<file path="config.mk">
export PLATFORM = asap7
export DESIGN_NAME = cacheline_adapter_d
export DESIGN_NICKNAME = d
export VERILOG_FILES = /design/src/rtl/cacheline_adapter_pkg.sv /design/src/rtl/cacheline_adapter_d_deser.sv /design/src/rtl/cacheline_adapter_d.sv
export SDC_FILE = /design/constraint.sdc
export NUM_CORES = 2
export LEC_CHECK = 0
export BUFFER_PORTS_ARGS = -buffer_cell BUFx2_ASAP7_75t_R
export CORE_UTILIZATION = 55
export CORNER = BC
export DETAILED_ROUTE_END_ITERATION = 7
export PLACE_DENSITY_LB_ADDON = 0.2
export SYNTH_ARGS = -nofsm -noshare
export SYNTH_HDL_FRONTEND = slang
export SYNTH_SLANG_ARGS = --single-unit
</file>
<file path="constraint.sdc">
# times in ps, capacitances in fF
create_clock -name clk -period 282 [get_ports clk]
set_input_delay 56.4 -clock clk [delete_from_list [all_inputs] [get_ports clk]]
set_output_delay 56.4 -clock clk [all_outputs]
set_load 1 [all_outputs]
</file>
<file path="src/rtl/cacheline_adapter_pkg.sv">
// rtl/cacheline_adapter_pkg.sv - shared constants, state type and helpers for the cacheline adapter
package cacheline_adapter_pkg;

    localparam int BEAT_W    = 64;
    localparam int BURST_LEN = 4;
    localparam int LINE_W    = BURST_LEN * BEAT_W;
    localparam int LINE_OFS  = 5;
    localparam int CNT_W     = $clog2(BURST_LEN);

    typedef enum logic [2:0] {
        S_IDLE,
        S_RD_CMD,
        S_RD_DATA,
        S_WR_DATA,
        S_RESP
    } adapter_state_t;

    function automatic logic [31:0] line_align(input logic [31:0] addr);
        return {addr[31:LINE_OFS], {LINE_OFS{1'b0}}};
    endfunction

endpackage

</file>
<file path="src/rtl/cacheline_adapter_d_deser.sv">
// rtl/cacheline_adapter_d_deser.sv - indexed beat-to-line assembler for the read path
module burst_deserializer
    import cacheline_adapter_pkg::*;
(
    input  logic              clk,
    input  logic              rst,
    input  logic              clear,
    input  logic              beat_valid,
    input  logic [BEAT_W-1:0] beat_data,
    output logic [LINE_W-1:0] line,
    output logic              done
);

    logic [CNT_W-1:0]  cnt_q, cnt_d;
    logic [LINE_W-1:0] line_q, line_d;

    // clear only rewinds the index; the line keeps its last contents
    always_comb begin
        cnt_d  = cnt_q;
        line_d = line_q;
        done   = 1'b0;
        if (clear) begin
            cnt_d = '0;
        end else if (beat_valid) begin
            line_d[cnt_q*BEAT_W +: BEAT_W] = beat_data;
            cnt_d = cnt_q + 1'b1;
            done  = (cnt_q == CNT_W'(BURST_LEN-1));
        end
    end

    always_ff @(posedge clk) begin
        if (rst) begin
            cnt_q  <= '0;
            line_q <= '0;
        end else begin
            cnt_q  <= cnt_d;
            line_q <= line_d;
        end
    end

    assign line = line_q;

endmodule

</file>
<file path="src/rtl/cacheline_adapter_d.sv">
// rtl/cacheline_adapter_d.sv - 256-bit line request to 4x64-bit DRAM burst adapter
module cacheline_adapter_d
    import cacheline_adapter_pkg::*;
(
    input  logic              clk,
    input  logic              rst,
    input  logic [31:0]       mem_addr,
    input  logic              mem_read,
    input  logic              mem_write,
    input  logic [LINE_W-1:0] mem_wdata,
    output logic [LINE_W-1:0] mem_rdata,
    output logic              mem_resp,
    output logic [31:0]       mem_raddr,
    output logic [31:0]       bmem_addr,
    output logic              bmem_read,
    output logic              bmem_write,
    output logic [BEAT_W-1:0] bmem_wdata,
    input  logic              bmem_ready,
    input  logic [31:0]       bmem_raddr,
    input  logic [BEAT_W-1:0] bmem_rdata,
    input  logic              bmem_rvalid,
    output logic [31:0]       stat_read_lines,
    output logic [31:0]       stat_write_lines,
    output logic [31:0]       stat_stall_cycles
);

    adapter_state_t    state_q, state_d;
    logic [31:0]       addr_q, addr_d;
    logic [LINE_W-1:0] wbuf_q, wbuf_d;
    logic [CNT_W-1:0]  wcnt_q, wcnt_d;
    logic              is_wr_q, is_wr_d;
    logic [31:0]       rd_lines_q, rd_lines_d;
    logic [31:0]       wr_lines_q, wr_lines_d;
    logic [31:0]       stall_q, stall_d;

    logic              beat_ok;
    logic              rd_clear;
    logic              rd_done;
    logic [LINE_W-1:0] rd_line;

    // beats tagged for another line are dropped without advancing the index
    assign beat_ok = (state_q == S_RD_DATA) && bmem_rvalid &&
                     (bmem_raddr[31:LINE_OFS] == addr_q[31:LINE_OFS]);

    burst_deserializer u_deser (
        .clk        (clk),
        .rst        (rst),
        .clear      (rd_clear),
        .beat_valid (beat_ok),
        .beat_data  (bmem_rdata),
        .line       (rd_line),
        .done       (rd_done)
    );

    always_comb begin
        state_d    = state_q;
        addr_d     = addr_q;
        wbuf_d     = wbuf_q;
        wcnt_d     = wcnt_q;
        is_wr_d    = is_wr_q;
        rd_lines_d = rd_lines_q;
        wr_lines_d = wr_lines_q;
        stall_d    = stall_q;
        rd_clear   = 1'b0;
        bmem_read  = 1'b0;
        bmem_write = 1'b0;
        bmem_addr  = '0;
        bmem_wdata = '0;
        mem_resp   = 1'b0;
        mem_raddr  = '0;
        mem_rdata  = '0;
        unique case (state_q)
            S_IDLE: begin
                rd_clear = 1'b1;
                if (mem_write) begin
                    addr_d  = line_align(mem_addr);
                    wbuf_d  = mem_wdata;
                    wcnt_d  = '0;
                    is_wr_d = 1'b1;
                    state_d = S_WR_DATA;
                end else if (mem_read) begin
                    addr_d  = line_align(mem_addr);
                    is_wr_d = 1'b0;
                    state_d = S_RD_CMD;
                end
            end
            S_RD_CMD: begin
                bmem_read = 1'b1;
                bmem_addr = addr_q;
                if (bmem_ready) state_d = S_RD_DATA;
                else            stall_d = stall_q + 32'd1;
            end
            S_RD_DATA: begin
                if (rd_done) state_d = S_RESP;
            end
            S_WR_DATA: begin
                bmem_write = 1'b1;
                bmem_addr  = addr_q;
                bmem_wdata = wbuf_q[wcnt_q*BEAT_W +: BEAT_W];
                if (bmem_ready) begin
                    wcnt_d = wcnt_q + 1'b1;
                    if (wcnt_q == CNT_W'(BURST_LEN-1)) state_d = S_RESP;
                end else begin
                    stall_d = stall_q + 32'd1;
                end
            end
            S_RESP: begin
                mem_resp  = 1'b1;
                mem_raddr = addr_q;
                mem_rdata = rd_line;
                if (is_wr_q) wr_lines_d = wr_lines_q + 32'd1;
                else         rd_lines_d = rd_lines_q + 32'd1;
                state_d = S_IDLE;
            end
            default: state_d = S_IDLE;
        endcase
    end

    always_ff @(posedge clk) begin
        if (rst) begin
            state_q    <= S_IDLE;
            addr_q     <= '0;
            wbuf_q     <= '0;
            wcnt_q     <= '0;
            is_wr_q    <= 1'b0;
            rd_lines_q <= '0;
            wr_lines_q <= '0;
            stall_q    <= '0;
        end else begin
            state_q    <= state_d;
            addr_q     <= addr_d;
            wbuf_q     <= wbuf_d;
            wcnt_q     <= wcnt_d;
            is_wr_q    <= is_wr_d;
            rd_lines_q <= rd_lines_d;
            wr_lines_q <= wr_lines_d;
            stall_q    <= stall_d;
        end
    end

    assign stat_read_lines   = rd_lines_q;
    assign stat_write_lines  = wr_lines_q;
    assign stat_stall_cycles = stall_q;

endmodule

</file>
==> impl_metrics.yaml <==
run_status:
  status: "finished, violations left"
  violations: "negative setup slack"
grt:
  grt_pass1_vias: 32161
  grt_max_degree: 84
  grt_overflow: 0
  grt_pass1_wl_um: 18300
  global_route.usage.total_pct: 15.5
clock_tree:
  clk_pin_slew_ps: 16
  h-tree-depth: 2
  cts_sinks: 643
  clock_path_buffers: 3
  cts_buffers: 35
  clock_latency_ps: 76
  cts_tree: "built"
  clockRootBuffer: "BUFx8"
critical_path:
  r2r-end: "u_deser.line[173]"
  required_ps: 226
  cp_max_fo: 7
  crit_top_cell: "BUFx12f"
  cp_slowest_cell: "DFFHQNx2"
  ff2ff_setup_slack_ps: -2
  path_delay_family: "buffers and inverters"
  slowest_delay_ps: 47
  critical_path_arrival_ps: 261
  worstPathCellList: "INVx3, OR3x4, BUFx12f, BUFx3, BUFx12f, NOR2x1, BUFx2"
  crit_type: "reg2out"
  startpoint_type: "register"
  r2r-start: "state_q[1]"
  reg2reg_depth: 9
  endpoint_kind: "output pin"
  cp_num_buf_inv: 5
sta:
  tightest_slew_ps: 149
  drv_slew: 0
  skew_ps: 10.3
  hold_viol_final: 0
  setup_violations: 378
  min_period_over_period_pct: 113
  max_slew_margin_pct: 53.4
  timing.hold.ws_ps: 3.52
  fin_ws_ps: -35.9
  period_needed_ps: 318
  max_freq_mhz: 3150
  fin_setup_tns_ps: -8429
  rsz0062_at_grt: "yes"
route:
  highest_layer: "M7"
  route.m4.wl_um: 1930
  drtIter0Drc: 620
  drt_pre_antenna_iters: 4
  routed_wirelength_um: 13000
  wl_per_cell_um: 2.61
  drc: 0
  viasPerCell: 7.34
  vias: 36506
  ant_nets: 0
  wl_m2_um: 4360
  wl_m3_um: 5960
synthesis:
  yosys.area.top_type_share_pct: 41.5
  syn_inst: 3532
  ys_async_sr_fraction_pct: 0
  synth_seq_cells: 643
  synth.area.top_cells: "DFFHQNx1 (42%), NOR2x1 (11%), OA211x2 (11%), OA21x2 (7.3%), NAND2x1 (6.1%)"
  ys_warn_count: 1
  synth_area_sq_um: 451
  synth-seq-area-share_pct: 41.5
  yosys.area.top_type: "DFFHQNx1"
  synth_area_per_cell_sq_um: 0.128
  ys.flop_type: "DFFHQNx1"
  synth.distinct_cells: 35
floorplan:
  pin_count: 873
  std_cell_rows: 105
  die_x_um: 30.6
  dieArea_sq_um: 939
  coreArea_sq_um: 810
  die_h_um: 30.6
  initial_utilization_pct: 55.7
hold_path:
  hold_path_depth: 2
  hold_path_end: "wbuf_q[171]"
  worstHoldStart: "mem_wdata[171]"
  min_path_type: "in2reg"
placed_design:
  io_buffers: 852
  dp_hpwl_um: 8890
  placed_area_sq_um: 519
  gp_congestion: 0.637
cells_and_area:
  final_cell_mix: "BUFx2 (868), DFFHQNx1 (640), OA211x2 (414), NOR2x1 (410), BUFx3 (357)"
  layout-drive-gt1-share_pct: 62.8
  layout_commonest_cell: "BUFx2"
  antenna-diode-count: 0
  design_area_sq_um: 596
  layout-area-overhead-vs-synth_pct: 32.1
  fin_nets: 5076
  postLayoutCoreUtil_pct: 73.6
power:
  irDropWorstVdd_v: 0.00857
  total_power_w: 0.0106
  leakage_nw: 447
  p_per_area_mw_per_mm2: 17800
run:
  max_cap_violations: 0
## worst max path at each step
stage / end / depth (start not counted) / startpoint / slack [ps]
floorplan: u_deser.line[58] / 8 / bmem_raddr[19] / 33
global placement: u_deser.line[176] / 8 / bmem_raddr[19] / -13
detailed placement: u_deser.line[175] / 8 / bmem_raddr[19] / -15
CTS: mem_rdata[42] / 7 / state_q[1] / -34
global route: mem_rdata[100] / 7 / state_q[0] / -42
finish: mem_rdata[100] / 7 / state_q[0] / -36
## timing repair
| action | in CTS | in global routing |
|---|---|---|
| endpoints found under the hold margin | 213 | 39 |
| gates resized for setup | 474 | 264 |
| hold buffers | 213 | 39 |
| cloned | 41 | 22 |
| endpoints found under the setup margin | 374 | 392 |
| pin swaps | 25 | 80 |
| setup buffers | 41 | 30 |
## area by class of cell
cell class / count / area (sq um)
Fill cell: 3756 / 214
Clock buffer: 56 / 15.2
Multi-Input combinational cell: 2359 / 245
Timing Repair Buffer: 1402 / 129
Sequential cell: 643 / 188
Tie cell: 10 / 0.437
Inverter: 235 / 10.4
Clock inverter: 6 / 1.02
Tap cell: 263 / 7.67
## layer usage
layer / up-vias / track usage, %
M7: - / 0
M1: 13835 / -
M5: 8 / 4.90
M3: 2843 / 29.6
M2: 19253 / 35.6
M4: 565 / 6.14
M6: 2 / 0
## worst reg2reg max path, delay by kind of cell, from the launching register on
kind	cells	stage delay (ps)
and+or+nand+nor	4	126
buffers and inverters	4	91
DFF	1	42
AOI/OAI and AO/OA	1	17
## power breakdown
part / switching, W / internal (W)
combinational: 0.00147 / 0.00180
clock: 0.00127 / 0.00154
sequential: 0.000308 / 0.00421
total: 0.00305 / 0.00755
## cell families (layout without fill, tap and decap cells)
group                  after synthesis  after routing  synth area share (%)
flip-flops                         643            643                  41.5
buffers and inverters              531           1699                  7.30
XOR/XNOR                            66             66                  2.36
AO/OA/AOI/OAI                      777            777                  19.0
other                                1             10               0.00969
AND/OR/NAND/NOR                   1514           1516                  29.7
## flip-flops by register name, indices dropped and copies added, names as in the netlist
name               flops
addr_q                27
u_deser.cnt_q          2
stat_stall_cycles     32
state_q                3
stat_write_lines      32
stat_read_lines       32
u_deser.line         256
wcnt_q                 2
is_wr_q                1
wbuf_q               256
## cell usage after synthesis, types with 5 or more instances
cell type	instances
DFFHQNx1	643
NAND2x1	316
NOR2x1	578
OR3x1	48
AOI21x1	7
OR2x2	145
OR5x1	18
AO21x1	7
AND3x1	50
INVx1	235
OA21x2	323
AND4x1	7
XOR2x2	16
XNOR2x2	44
AND5x1	5
OA211x2	414
BUFx4f	9
OAI21x1	20
BUFx3	47
BUFx2	240
AND2x2	306
OR4x1	33
## per-stage QoR
step	cells	setup WS (ps)
floorplan	3541	32.8
global placement	4537	-12.9
detailed placement	4537	-15.0
CTS	4894	-33.9
global route	4974	-42.4
finish	4974	-35.9
Power figures use the tool's default switching activity.
